$ cat config.mk
export PLATFORM = asap7
export DESIGN_NAME = bin_to_bcd_seq
export DESIGN_NICKNAME = d
export VERILOG_FILES = /design/src/rtl/display_pkg.sv /design/src/rtl/bcd_adjust3.sv /design/src/rtl/bin_to_bcd_seq.sv
export SDC_FILE = /design/constraint.sdc
export NUM_CORES = 1
export LEC_CHECK = 0
export ABC_AREA = 1
export BUFFER_PORTS_ARGS = -buffer_cell BUFx2_ASAP7_75t_R
export CAP_MARGIN = 20
export CORE_MARGIN = 1.2
export CORE_UTILIZATION = 57
export CORNER = WC
export DETAILED_ROUTE_END_ITERATION = 8
export HOLD_SLACK_MARGIN = 15.0
export PLACE_DENSITY = 0.79
export SYNTH_ARGS = -nofsm -noshare
export SYNTH_HDL_FRONTEND = slang
export SYNTH_SLANG_ARGS = --single-unit
$ cat constraint.sdc
# times in ps, capacitances in fF
create_clock -name CLK -period 625 [get_ports CLK]
set_clock_uncertainty 5 [all_clocks]
set_input_delay 31.25 -clock CLK [delete_from_list [all_inputs] [get_ports CLK]]
set_output_delay 31.25 -clock CLK [all_outputs]
set_load 3 [all_outputs]
$ cat src/rtl/display_pkg.sv
// Shared types and constants for the seven-segment display path.
// Pure declarations; no latency or flow control of its own.
// No handshake; consumed by the converter and the decoder.
package display_pkg;

    typedef enum logic {S_IDLE, S_CONVERT} b2b_state_t;

    localparam int NUM_DIGITS = 4;
    localparam int BCD_MAX    = 9999;

    typedef logic [3:0] bcd_digit_t;

    // Leading-zero mask: bit i set when digit i and every higher digit are zero.
    // The units digit is always shown, so bit 0 stays low.
    function automatic logic [3:0] calc_blank(input logic [15:0] digits);
        logic [3:0] mask;
        mask    = 4'b0000;
        mask[3] = (digits[15:12] == 4'd0);
        mask[2] = (digits[15:8]  == 8'd0);
        mask[1] = (digits[15:4]  == 12'd0);
        return mask;
    endfunction

endpackage

$ cat src/rtl/bcd_adjust3.sv
// Double-dabble nibble correction: add 3 when the digit is 5 or more.
// Combinational, zero latency.
// No handshake; 4-bit wrap, no carry out to the next nibble.
module bcd_adjust3
    import display_pkg::*;
(
    input  bcd_digit_t din,
    output bcd_digit_t dout
);

    assign dout = (din >= 4'd5) ? din + 4'd3 : din;

endmodule

$ cat src/rtl/bin_to_bcd_seq.sv
// Sequential binary-to-BCD converter, one shift-and-add-3 step per clock.
// Latency: done BIN_W+1 cycles after the start cycle; 2 cycles for values above 9999.
// Backpressure: start is ignored (not queued) while a conversion or overflow load is pending.
module bin_to_bcd_seq
    import display_pkg::*;
#(
    parameter int BIN_W = 14
) (
    input  logic             CLK,
    input  logic             RESET,
    input  logic             start,
    input  logic [BIN_W-1:0] bin,
    output logic             busy,
    output logic             done,
    output bcd_digit_t       units,
    output bcd_digit_t       tens,
    output bcd_digit_t       hundreds,
    output bcd_digit_t       thousands,
    output logic             overflow,
    output logic [3:0]       blank
);

    localparam logic [3:0] LAST_ITER = 4'(BIN_W - 1);

    b2b_state_t       state_q, state_d;
    logic [15:0]      bcd_q, bcd_d;
    logic [15:0]      bcd_adj;
    logic [15:0]      bcd_shl;
    logic [BIN_W-1:0] shift_q, shift_d;
    logic [3:0]       cnt_q, cnt_d;
    logic             ovf_pend_q, ovf_pend_d;
    logic             done_q, done_d;
    logic             ovf_q, ovf_d;
    logic [15:0]      dig_q, dig_d;
    logic [3:0]       blank_q, blank_d;
    logic             bin_over;
    logic             unused_adj_msb;

    for (genvar i = 0; i < NUM_DIGITS; i++) begin : g_adj
        bcd_adjust3 u_adj (
            .din  (bcd_q[4*i +: 4]),
            .dout (bcd_adj[4*i +: 4])
        );
    end

    // Results never exceed 9999, so the adjusted top bit is always shifted out.
    assign bcd_shl        = {bcd_adj[14:0], shift_q[BIN_W-1]};
    assign unused_adj_msb = bcd_adj[15];
    assign bin_over       = (32'(bin) > BCD_MAX);

    always_comb begin
        state_d    = state_q;
        bcd_d      = bcd_q;
        shift_d    = shift_q;
        cnt_d      = cnt_q;
        ovf_pend_d = 1'b0;
        done_d     = 1'b0;
        ovf_d      = ovf_q;
        dig_d      = dig_q;
        blank_d    = blank_q;
        case (state_q)
            S_IDLE: begin
                if (ovf_pend_q) begin
                    dig_d   = 16'h9999;
                    ovf_d   = 1'b1;
                    blank_d = 4'b0000;
                    done_d  = 1'b1;
                end else if (start) begin
                    if (bin_over) begin
                        ovf_pend_d = 1'b1;
                    end else begin
                        shift_d = bin;
                        bcd_d   = 16'h0000;
                        cnt_d   = 4'd0;
                        state_d = S_CONVERT;
                    end
                end
            end
            S_CONVERT: begin
                bcd_d   = bcd_shl;
                shift_d = shift_q << 1;
                cnt_d   = cnt_q + 4'd1;
                if (cnt_q == LAST_ITER) begin
                    dig_d   = bcd_shl;
                    ovf_d   = 1'b0;
                    blank_d = calc_blank(bcd_shl);
                    done_d  = 1'b1;
                    state_d = S_IDLE;
                end
            end
            default: state_d = S_IDLE;
        endcase
    end

    always_ff @(posedge CLK) begin
        if (RESET) begin
            state_q    <= S_IDLE;
            bcd_q      <= 16'h0000;
            shift_q    <= '0;
            cnt_q      <= 4'd0;
            ovf_pend_q <= 1'b0;
            done_q     <= 1'b0;
            ovf_q      <= 1'b0;
            dig_q      <= 16'h0000;
            blank_q    <= 4'b1110;
        end else begin
            state_q    <= state_d;
            bcd_q      <= bcd_d;
            shift_q    <= shift_d;
            cnt_q      <= cnt_d;
            ovf_pend_q <= ovf_pend_d;
            done_q     <= done_d;
            ovf_q      <= ovf_d;
            dig_q      <= dig_d;
            blank_q    <= blank_d;
        end
    end

    assign busy      = (state_q == S_CONVERT);
    assign done      = done_q;
    assign overflow  = ovf_q;
    assign blank     = blank_q;
    assign units     = dig_q[3:0];
    assign tens      = dig_q[7:4];
    assign hundreds  = dig_q[11:8];
    assign thousands = dig_q[15:12];

endmodule

# Yosys cells after proc, flatten, opt, wreduce, memory -nomap -nowiden
# Cells that the tools add are included.
[totals]
out_inout_bits = 23
inputBits = 17
regBits = 58
[op_classes]
n_reduce_logical = 6
n_bitwise = 2
n_eq_ne = 6
n_mux = 34
n_addsub = 5
n_lt_le_gt_ge = 5
[op_table]
columns = ["operator", "n"]
rows = [
  ["2-to-1 mux 16 bit", 5],
  ["case mux 16 bit (2 select lines)", 2],
  ["2-to-1 mux 14 bit", 3],
  ["2-to-1 mux 4 bit", 8],
  ["case mux 14 bit (2 select lines)", 1],
  ["greater-or-equal comparator 4 x 3 -> 1 bit, second input constant", 4],
  ["case mux 4 bit (2 select lines)", 2],
  ["> comparator 14 bit, second input constant", 1],
  ["adder 4 x 2 -> 4 bit, second input constant", 3],
  ["logical NOT 12 bit", 1],
  ["2-to-1 mux 1 bit", 9],
  ["logical NOT 8 bit", 1],
  ["inequality test 2 bit, second input constant", 4],
  ["case mux 1 bit (2 select lines)", 3],
  ["adder 4 x 1 -> 4 bit, second input constant", 1],
  ["equality test 4 bit, second input constant", 1],
  ["logical NOT 4 bit", 1],
  ["OR reduction 4 bit", 1],
  ["adder 3 x 2 -> 3 bit, second input constant", 1],
  ["2-to-1 mux 3 bit", 1],
  ["AND reduction 3 bit", 1],
  ["inequality test 2 x 1 -> 1 bit, second input constant", 1],
  ["inverter 1 bit", 2],
  ["AND reduction 2 bit", 1],
]

# Depth between registers and ports, before layout
# Gate-level depths: netlist (run 1).
[logic_depth]
word_depth = 5
depth_mapped = 9
mapped_depth_nobuf = 8

# Cells and area by module
# A second synthesis (run 1) with hierarchy kept.
[hier_totals]
hier_cells = 376
area_unflattened_um2 = 47.575
[by_module_without_submodules]
columns = ["mod", "n_inst", "seq_area_each_um2", "area_each_um2", "cells_each"]
rows = [
  ["bin_to_bcd_seq", 1, 16.621, 41.101, 316],
  ["bcd_adjust3", 4, 0.000, 1.618, 15],
]

# Least setup slack after synthesis (run 1)
# Ideal clock, no wire load.
[synth_path]
path_type = "flip-flop to flip-flop"
start = "reg cnt_q[0]"
end = "reg dig_q[13]"
required_time_ps = 591.8
synth_period_minus_slack_ps = 347.6
stages_incl_launch_ff = 7
setup_time_ps = 28.2
path_slack_ps = 277.4
t_arrival_ps = 314.4
cell_sequence = "DFFHQNx1 INVx1 NAND3x1 OAI21x1 BUFx4f AO21x1 AND2x2"
[synth_between]
elab_chain_len = 3
[synth_lines]
columns = ["item", "line", "source"]
rows = [
  ["from (decl)", "bin_to_bcd_seq.sv:30", "logic [3:0] cnt_q, cnt_d;"],
  ["from (signal assigned)", "bin_to_bcd_seq.sv:110", "cnt_q <= cnt_d;"],
  ["equality test 4 bit", "bin_to_bcd_seq.sv:83", "if (cnt_q == LAST_ITER) begin"],
  ["inequality test 2 x 1 -> 1 bit (no source line)", "-", ""],
  ["AND reduction 2 bit (no source line)", "-", ""],
  ["to (signal assigned)", "bin_to_bcd_seq.sv:114", "dig_q <= dig_d;"],
  ["to (decl)", "bin_to_bcd_seq.sv:34", "logic [15:0] dig_q, dig_d;"],
]
# Every way passes these cells.
# A chain may end at the register's enable or synchronous reset.

# Worst setup path in the final report (run 1)
[layout_path]
start = "reg state_q, in the netlist busy"
end = "reg dig_q[4]"
[layout_between]
elab_chain_len = 3
word_cells_on_any_way = 5
[layout_lines]
columns = ["item", "line", "source"]
rows = [
  ["from (decl)", "bin_to_bcd_seq.sv:25", "b2b_state_t state_q, state_d;"],
  ["from (signal assigned)", "bin_to_bcd_seq.sv:107", "state_q <= state_d;"],
  ["inverter 1 bit", "-", ""],
  ["inequality test 2 bit (no source line)", "-", ""],
  ["AND reduction 2 bit (no source line)", "-", ""],
]
# Several ways; a longest one is shown, not always the timed one.

==> results of run 1 <==
-- flip-flops by register name, indices dropped and copies added (netlist names) --
signal / count
busy: 1
shift_q: 14
dig_q: 16
blank: 3
done: 1
ovf_pend_q: 1
overflow: 1
bcd_q: 16
cnt_q: 4
-- power breakdown --
part	total, mW	switching (mW)	internal [mW]	leakage [nW]
logic	0.0401	0.0234	0.0162	478
registers	0.0939	0.00324	0.0905	152
clock network	0.0587	0.0306	0.0281	22.7
-- area by class of cell --
cell class,count,area share
Inverter,76,0.0630
Sequential cell,57,0.307
Multi-Input combinational cell,241,0.479
Timing Repair Buffer,64,0.0869
Tie cell,1,0.000807
Clock buffer,15,0.0258
Tap cell,66,0.0355
Clock inverter,1,0.00135
-- per-layer routing --
layer / track usage / vias up / share of wire
M6: 0 / 0 / 0
M2: 0.169 / 1678 / 0.40
M4: 0.0182 / 29 / 0.068
M1: - / 1350 / -
M5: 0.0288 / 0 / 0.036
M7: 0 / - / 0
M3: 0.146 / 126 / 0.49
-- placed cells by master (no fill, tap or decap), drive strengths merged --
cell | synthesis | routed
AND2 | 12 | 12
AND3 | 15 | 15
AND5 | 1 | 1
AO21 | 24 | 24
AOI21 | 41 | 41
AOI211 | 1 | 1
AOI22 | 1 | 1
BUF | 24 | 79
DFFHQN | 57 | 57
INV | 76 | 77
NAND2 | 40 | 40
NAND3 | 27 | 27
NOR2 | 29 | 29
NOR3 | 1 | 1
OA21 | 24 | 24
OAI21 | 8 | 8
OR2 | 4 | 4
OR3 | 3 | 3
TIELO | 1 | 1
XNOR2 | 2 | 2
XOR2 | 8 | 8
-- cells in the mapped netlist (all sizes together) (2+ instances only) --
| cell type | instances | share of area |
|---|---|---|
| AO21 | 24 | 0.043 |
| OAI21 | 8 | 0.019 |
| OR2 | 4 | 0.0072 |
| AOI21 | 41 | 0.099 |
| NOR2 | 29 | 0.053 |
| OA21 | 24 | 0.051 |
| BUF | 24 | 0.046 |
| DFFHQN | 57 | 0.34 |
| OR3 | 3 | 0.0054 |
| INV | 76 | 0.071 |
| NAND2 | 40 | 0.074 |
| NAND3 | 27 | 0.090 |
| XNOR2 | 2 | 0.0066 |
| AND2 | 12 | 0.022 |
| AND3 | 15 | 0.030 |
| XOR2 | 8 | 0.027 |
-- worst max path at each step --
stage / endpoint / startpoint / slack (ps) / depth (start not counted)
floorplan: dig_q[13]$_SDFFE_PP0P_ / cnt_q[0]$_SDFFE_PP0P_ / 277 / 6
global placement: dig_q[4]$_SDFFE_PP0P_ / busy$_SDFF_PP0_ / 174 / 6
detailed placement: dig_q[7]$_SDFFE_PP0P_ / busy$_SDFF_PP0_ / 169 / 6
CTS: dig_q[4]$_SDFFE_PP0P_ / busy$_SDFF_PP0_ / 165 / 6
global route: dig_q[7]$_SDFFE_PP0P_ / busy$_SDFF_PP0_ / 146 / 6
finish: dig_q[4]$_SDFFE_PP0P_ / busy$_SDFF_PP0_ / 162 / 6
-- stage by stage --
| step | total power [mW] | cell area [µm²] | hold WS, ps | util |
|---|---|---|---|---|
| final | 0.193 | 54.2 | 19.2 | 0.666 |
| after global routing | 0.198 | 54.2 | 15.9 | 0.666 |
| after CTS | 0.193 | 54.1 | 17.8 | 0.666 |
| after detailed placement | 0.136 | 51.2 | 69.1 | 0.630 |
| after global placement | 0.136 | 51.2 | 68.9 | 0.630 |
| after floorplan | 0.132 | 48.3 | 40.2 | - |
-- worst max-delay path, stage by stage (launching register included) --
cell and delay (ps):
DFFHQNx3 124, INVx5 43, NAND3x1 29, OAI21x1 57, BUFx2 91, OA21x2 55, OA21x2 31
-- cells by family after synthesis --
family          after synthesis  share of synthesized area
xor+xnor                     10                     0.0332
buf+inv                     100                      0.117
compound gates               99                      0.219
other cells                   1                   0.000906
flops                        57                      0.344
simple gates                132                      0.286
==> impl_metrics.env, run 1 <==
export IMPL_rsz0062_at_grt="no"
export IMPL_placementRows=33
export IMPL_multi_input_area_um2=26.0
export IMPL_status="finished, final reports clean"
export IMPL_reg2regPathDepth=6
export IMPL_drv_cap=0
export IMPL_drt_pass1_iter_count=4
export IMPL_drtIter0Drc=66
export IMPL_grt_overflow=0
export IMPL_wl_m3_um=383
export IMPL_coreArea_um2=81.3
export IMPL_clk_latency_ps=93
export IMPL_syn_inst=399
export IMPL_final_hold_violation_count=0
export IMPL_root_buffer="BUFx2"
export IMPL_finalWorstSetupSlack_ps=162
export IMPL_m2_length_um=315
export IMPL_power_leakage_nw=652
export IMPL_ys_flop_type="DFFHQNx1"
export IMPL_worstPathMaxFanout=23
export IMPL_fin_setup_tns_ps=0
export IMPL_peakVddDrop_mv=1.12
export IMPL_rr_endpoint="dig_q[4]$_SDFFE_PP0P_"
export IMPL_postCtsResizedCells=0
export IMPL_grt_pass1_wl_um=1330
export IMPL_avgRoutedWirePerCell_um=1.50
export IMPL_finalCritPeriodShare=0.742
export IMPL_reg2reg_from="busy$_SDFF_PP0_"
export IMPL_hold_depth=5
export IMPL_die_x_um=11.6
export IMPL_syn_avg_cell_area_um2=0.121
export IMPL_cts_hold_buffers=20
export IMPL_grt_usage=0.0740
export IMPL_dieHeight_um=11.6
export IMPL_power_density_nw_per_um2=3560
export IMPL_r2r_setup_slack_ps=162
export IMPL_initial_core_util=0.594
export IMPL_min_from="bin[0]"
export IMPL_setup_viol=0
export IMPL_tightestPinTransition_ps=225
export IMPL_area_growth_pct=12.2
export IMPL_wl_um=780
export IMPL_relSlewSlack=0.296
export IMPL_min_path_type="in -> reg"
export IMPL_dp_worst_setup_slack_ps=169
export IMPL_postCtsSetupBuffers=0
export IMPL_fillers=470
export IMPL_arrival_ps=529
export IMPL_ys_seq_area_frac=0.344
export IMPL_dp_cells=484
export IMPL_fin_cells=521
export IMPL_synth_seq_cells=57
export IMPL_hpwl_um=550
export IMPL_io_pins=40
export IMPL_netlist_area_um2=48.3
export IMPL_via_per_inst=6.11
export IMPL_cts_buffer_depth=2
export IMPL_yosys_warnings=1
export IMPL_tritoncts="done"
export IMPL_hold_end="shift_q[0]$_SDFFE_PP0P_"
export IMPL_dr_wl_m4_um=53
export IMPL_numPortBuffers=38
export IMPL_antenna_cells=0
export IMPL_die_area_um2=135
export IMPL_period_minus_slack_ps=463
export IMPL_syn_nets=416
export IMPL_drc_errors=0
export IMPL_slew_violations=0
export IMPL_vias=3183
export IMPL_drive_above_1_share=0.299
export IMPL_synth_distinct_cells=28
export IMPL_ant_nets=0
export IMPL_synth_async_reset_ratio=0
export IMPL_timing_fmax_mhz=2160
export IMPL_endpoint_kind="register"
export IMPL_clk_pin_slew_ps=43
export IMPL_layout_nets=467
export IMPL_critPathKind="reg -> reg"
export IMPL_seqCellArea_um2=16.7
export IMPL_grt_max_degree=64
export IMPL_worstPathRequired_ps=691
export IMPL_first_global_vias=3106
export IMPL_place_congestion=0.555
export IMPL_clock_sinks=57
export IMPL_cts_max_level=3
export IMPL_cts_buffers=9
export IMPL_startpoint_type="register"
(Power assumes the default switching activity.)
==> run 2: changes to the inputs <==
- ABC_AREA: 1 -> 0
- PLACE_DENSITY: 0.79 -> 0.8
- clock period: 625 -> 460 ps (I/O delays scaled with it)
==> run 2 against run 1 <==
Effect of this change: die area down 7.8%; register-to-register slack worse by 130 ps; combinational power down 15%; critical endpoint is now dig_q[12]$_SDFFE_PP0P_.
==> impl_metrics.env, run 2 <==
export IMPL_status="finished, final reports clean"
export IMPL_p_total_mw=0.256
export IMPL_tritoncts="done"
export IMPL_cts_buffers=9
export IMPL_synth_distinct_cells=29
export IMPL_power_density_nw_per_um2=5230
export IMPL_clk_pin_slew_ps=49
export IMPL_grt_usage=0.0778
export IMPL_syn_avg_cell_area_um2=0.127
export IMPL_cts_max_level=3
export IMPL_syn_nets=361
export IMPL_vias=3055
export IMPL_hold_end="ovf_pend_q$_SDFF_PP0_"
export IMPL_syn_inst=344
export IMPL_period_minus_slack_ps=425
export IMPL_coreArea_um2=72.8
export IMPL_postCtsSetupBuffers=0
export IMPL_die_x_um=11.1
export IMPL_synthDominantCellAreaShare=0.381
export IMPL_grt_overflow=0
export IMPL_rr_endpoint="dig_q[12]$_SDFFE_PP0P_"
export IMPL_grt_max_degree=29
export IMPL_die_area_um2=124
export IMPL_first_global_vias=2786
export IMPL_clock_sinks=57
export IMPL_layout_commonest_cell="BUFx2"
export IMPL_wl_m3_um=360
export IMPL_clk_latency_ps=93
export IMPL_timing_fmax_mhz=2350
export IMPL_setup_viol=0
export IMPL_postCtsResizedCells=0
export IMPL_startpoint_type="register"
export IMPL_avgRoutedWirePerCell_um=1.67
export IMPL_final_cell_mix="78 x BUFx2, 56 x DFFHQNx1, 38 x INVx1, 27 x AO21x1, 23 x NAND2x1"
export IMPL_hpwl_um=531
export IMPL_critPathKind="reg -> reg"
export IMPL_tightestPinTransition_ps=192
export IMPL_ant_nets=0
export IMPL_r2r_setup_slack_ps=35
export IMPL_min_path_type="in -> reg"
export IMPL_ys_seq_area_frac=0.381
export IMPL_drive_above_1_share=0.405
export IMPL_root_buffer="BUFx2"
export IMPL_ys_top_cells_by_count="57 x DFFHQNx1, 39 x INVx1, 27 x AO21x1"
export IMPL_hold_depth=5
export IMPL_initial_core_util=0.599
export IMPL_drc_errors=0
export IMPL_synth_async_reset_ratio=0
export IMPL_finalCritPeriodShare=0.925
export IMPL_drv_cap=0
export IMPL_ys_flop_type="DFFHQNx1"
export IMPL_grt_pass1_wl_um=1260
export IMPL_relSlewSlack=0.398
export IMPL_wl_um=763
export IMPL_place_congestion=0.564
export IMPL_endpoint_kind="register"
export IMPL_min_from="start"
export IMPL_drtIter0Drc=129
export IMPL_power_leakage_nw=643
export IMPL_arrival_ps=492
export IMPL_peakVddDrop_mv=1.76
export IMPL_reg_top3="bcd_q (16), dig_q (16), shift_q (14)"
export IMPL_netlist_area_um2=43.6
export IMPL_fin_setup_tns_ps=0
export IMPL_worstPathMaxFanout=10
export IMPL_final_hold_violation_count=0
export IMPL_synth_seq_cells=57
export IMPL_slew_violations=0
export IMPL_fin_cells=457
export IMPL_synth_top_cell_by_area="DFFHQNx1"
export IMPL_layout_nets=407
export IMPL_dr_wl_m4_um=64
export IMPL_drt_pass1_iter_count=4
export IMPL_yosysMostFrequentCell="DFFHQNx1"
export IMPL_cts_buffer_depth=2
export IMPL_dp_cells=421
export IMPL_worstPathRequired_ps=526
export IMPL_m2_length_um=308
export IMPL_numPortBuffers=38
export IMPL_synth_area_leaders="DFFHQNx1 38%, OA211x2 5.6%, AO21x1 5.4%"
export IMPL_area_growth_pct=12.2
export IMPL_via_per_inst=6.68
export IMPL_reg2reg_from="cnt_q[1]$_SDFFE_PP0P_"
export IMPL_yosys_warnings=1
export IMPL_antenna_cells=0
export IMPL_placementRows=31
export IMPL_reg2regPathDepth=6
export IMPL_dieHeight_um=11.1
export IMPL_rsz0062_at_grt="no"
export IMPL_io_pins=40
run 2: cell count changes in the layout (fill, tap and decap cells not counted), moves of 10 or more:
cell     delta
AOI21x1    -30
INVx1      -35
NAND2x1    -16
NAND3x1    -24
NOR2x1     -10
OA211x2    +21
OR3x1      +13
run 2: final cells by class:
type / instances / area, µm²
well taps: 62 / 1.81
multi-input cells: 206 / 21.3
clock buffers: 14 / 1.74
inverters: 45 / 2.07
repair buffers: 70 / 5.15
flip-flops and latches: 57 / 16.6
tie cells: 1 / 0.0437
fillers: 395 / 23.9
clock inverters: 2 / 0.146
run 2: where the power goes:
part / internal (mW) / switching, mW / total (mW)
logic: 0.0158 / 0.0177 / 0.0339
registers: 0.121 / 0.00347 / 0.125
clock network: 0.0541 / 0.0429 / 0.0970
total: 0.191 / 0.0640 / 0.256
run 2: stage by stage:
stage	setup WS [ps]	cell area, µm²	utilization	hold WS [ps]
floorplan	78.3	43.6	-	20.9
global placement	54.2	45.6	0.626	60.1
detailed placement	47.7	45.6	0.626	60.5
CTS	34.5	48.8	0.671	18.7
global route	22.5	48.9	0.672	15.7
finish	34.5	48.9	0.672	21.0
run 2: cell families (layout without fill, tap and decap cells):
group | count (synthesis) | count (layout) | synth area share
AO/OA/AOI/OAI | 97 | 97 | 0.254
XOR/XNOR | 4 | 4 | 0.0147
buffers and inverters | 80 | 131 | 0.128
flip-flops | 57 | 57 | 0.381
other | 1 | 1 | 0.00100
AND/OR/NAND/NOR | 105 | 105 | 0.221
run 2: worst max-delay path, stage by stage, from the launching register on:
cell and delay (ps):
DFFHQNx1 108, INVx1 20, OR5x1 78, BUFx2 65, OA21x2 56, AO221x1 57
INVx2 13
run 2: how the worst max path moves through the flow:
stage	start	cells after the start	end	slack [ps]
floorplan	busy$_SDFF_PP0_	6	dig_q[11]$_SDFFE_PP0P_	78
global placement	cnt_q[1]$_SDFFE_PP0P_	6	dig_q[4]$_SDFFE_PP0P_	54
detailed placement	cnt_q[1]$_SDFFE_PP0P_	6	dig_q[12]$_SDFFE_PP0P_	48
CTS	cnt_q[1]$_SDFFE_PP0P_	6	dig_q[12]$_SDFFE_PP0P_	35
global route	cnt_q[1]$_SDFFE_PP0P_	6	dig_q[11]$_SDFFE_PP0P_	22
finish	cnt_q[1]$_SDFFE_PP0P_	6	dig_q[12]$_SDFFE_PP0P_	35
run 2: layer usage:
layer  part of all wire  global-route usage
M7                    0                   0
M6                    0                   0
M5                0.038              0.0333
M4                0.084              0.0231
M3                 0.47               0.148
M2                 0.40               0.176
run 2: what timing repair did:
action                                  4_1_cts  5_1_grt
endpoints found under the setup margin        0        0
hold buffers                                 19        1
endpoints found under the hold margin        16        1
==> run 3: changes to the inputs <==
- CELL_PAD_IN_SITES_DETAIL_PLACEMENT: default -> 1
- CELL_PAD_IN_SITES_GLOBAL_PLACEMENT: default -> 1
- CORE_UTILIZATION: 57 -> 46
- PLACE_DENSITY: 0.8 -> default
- PLACE_DENSITY_LB_ADDON: default -> 0.1
==> run 3 against run 2 <==
Effect of this change: fmax is 9.6% higher; via count is 1.1% higher; count of clock-buffer cells in the layout is 1 higher; largest power group unchanged.
==> impl_metrics.env, run 3 (same netlist as run 2, synthesis figures left out) <==
export IMPL_cts_buffer_depth=2
export IMPL_cts_buffers=9
export IMPL_drt_pass1_iter_count=4
export IMPL_drv_cap=0
export IMPL_drtIter0Drc=55
export IMPL_clk_latency_ps=93
export IMPL_hpwl_um=590
export IMPL_drive_above_1_share=0.402
export IMPL_tritoncts="done"
export IMPL_die_x_um=12.1
export IMPL_layout_nets=405
export IMPL_rsz0062_at_grt="no"
export IMPL_die_area_um2=147
export IMPL_wl_um=859
export IMPL_endpoint_kind="register"
export IMPL_io_pins=40
export IMPL_p_switching_mw=0.0655
export IMPL_numPortBuffers=38
export IMPL_clk_pin_slew_ps=51
export IMPL_antenna_cells=0
export IMPL_ant_nets=0
export IMPL_grt_pass1_wl_um=1410
export IMPL_dieHeight_um=12.1
export IMPL_seq_power_share=0.468
export IMPL_finalCritPeriodShare=0.844
export IMPL_finalWorstSetupSlack_ps=71.7
export IMPL_postCtsResizedCells=0
export IMPL_tightestPinTransition_ps=195
export IMPL_root_buffer="BUFx2"
export IMPL_timing_fmax_mhz=2580
export IMPL_power_density_nw_per_um2=5440
export IMPL_relSlewSlack=0.391
export IMPL_p_total_mw=0.267
export IMPL_layout_commonest_cell="BUFx2"
export IMPL_postCtsSetupBuffers=0
export IMPL_power_share_clock=0.406
export IMPL_final_hold_violation_count=0
export IMPL_grt_usage=0.0734
export IMPL_status="finished, final reports clean"
export IMPL_final_cell_mix="75 x BUFx2, 56 x DFFHQNx1, 38 x INVx1, 27 x AO21x1, 23 x NAND2x1"
export IMPL_fin_cells=463
export IMPL_critPathKind="reg -> reg"
export IMPL_min_path_type="in -> reg"
export IMPL_initial_core_util=0.477
export IMPL_slew_violations=0
export IMPL_p_int_mw=0.201
export IMPL_arrival_ps=471
export IMPL_avgRoutedWirePerCell_um=1.86
export IMPL_setup_viol=0
export IMPL_area_growth_pct=12.9
export IMPL_startpoint_type="register"
export IMPL_dp_cells=427
export IMPL_grt_overflow=0
export IMPL_swShare=0.245
export IMPL_first_global_vias=2963
export IMPL_peakVddDrop_mv=2.46
export IMPL_dp_worst_setup_slack_ps=79.2
export IMPL_worstPathMaxFanout=11
export IMPL_cts_max_level=3
export IMPL_period_minus_slack_ps=388
export IMPL_via_per_inst=6.67
export IMPL_placementRows=35
export IMPL_final_util=0.539
export IMPL_place_congestion=0.538
export IMPL_vias=3090
export IMPL_coreArea_um2=91.3
export IMPL_fin_setup_tns_ps=0
export IMPL_grt_max_degree=27
export IMPL_reg_top3="bcd_q (16), dig_q (16), shift_q (14)"
export IMPL_p_comb_frac=0.126
export IMPL_worstPathRequired_ps=543
export IMPL_power_leakage_nw=645
export IMPL_clock_sinks=57
export IMPL_drc_errors=0
export IMPL_cts_hold_buffers=18
==> run 3: cell count changes in the layout (fill, tap and decap cells not counted), sizes merged <==
cell,delta
INV,-1
BUF,-1
==> run 3: metrics by stage <==
stage | hold slack, ps | area, µm²
2_1_floorplan | 20.9 | 43.6
3_3_place_gp | 60.7 | 45.6
3_5_place_dp | 61.1 | 45.6
4_1_cts | 19.7 | 49.0
5_1_grt | 15.8 | 49.2
6_report | 21.1 | 49.2
==> run 3: layer usage <==
layer | wire length [µm] | up-vias | track usage
M5 | 29 | 0 | 0.0223
M2 | 382 | 1700 | 0.176
M7 | 0 | - | 0
M1 | - | 1236 | -
M3 | 399 | 124 | 0.140
M6 | 0 | 0 | 0
M4 | 48 | 30 | 0.0201
==> run 3: power groups by stage <==
stage	Combinational, mW	Sequential, mW	Clock (mW)
2_1_floorplan	0.0321	0.129	0
3_3_place_gp	0.0313	0.130	0
3_5_place_dp	0.0316	0.130	0
4_1_cts	0.0336	0.125	0.109
5_1_grt	0.0357	0.125	0.113
6_report	0.0338	0.125	0.109
==> run 3: final cells by class <==
type	instances	area (µm²)
clock buffers	15	2.03
clock inverters	1	0.0729
fillers	665	42.2
inverters	45	2.07
multi-input cells	206	21.3
flip-flops and latches	57	16.6
well taps	70	2.04
tie cells	1	0.0437
repair buffers	68	4.99
==> run 3: worst max-delay path, cell delays in order (launching register included) <==
cell	delay, ps
DFFHQNx1	107
INVx1	20
OR5x1	81
OAI21x1	21
BUFx2	72
NAND2x1	21
OA211x2	56
==> run 3: final timing paths <==
| check | start | endpoint | slack (ps) | cells after the start |
|---|---|---|---|---|
| worst max register to register | cnt_q[1]$_SDFFE_PP0P_ | dig_q[15]$_SDFFE_PP0P_ | 72 | 6 |
| worst min register to register | shift_q[10]$_SDFFE_PP0P_ | shift_q[11]$_SDFFE_PP0P_ | 80 | 1 |
| worst min-delay path | start | ovf_pend_q$_SDFF_PP0_ | 21 | 5 |
| worst max-delay path | cnt_q[1]$_SDFFE_PP0P_ | dig_q[15]$_SDFFE_PP0P_ | 72 | 6 |
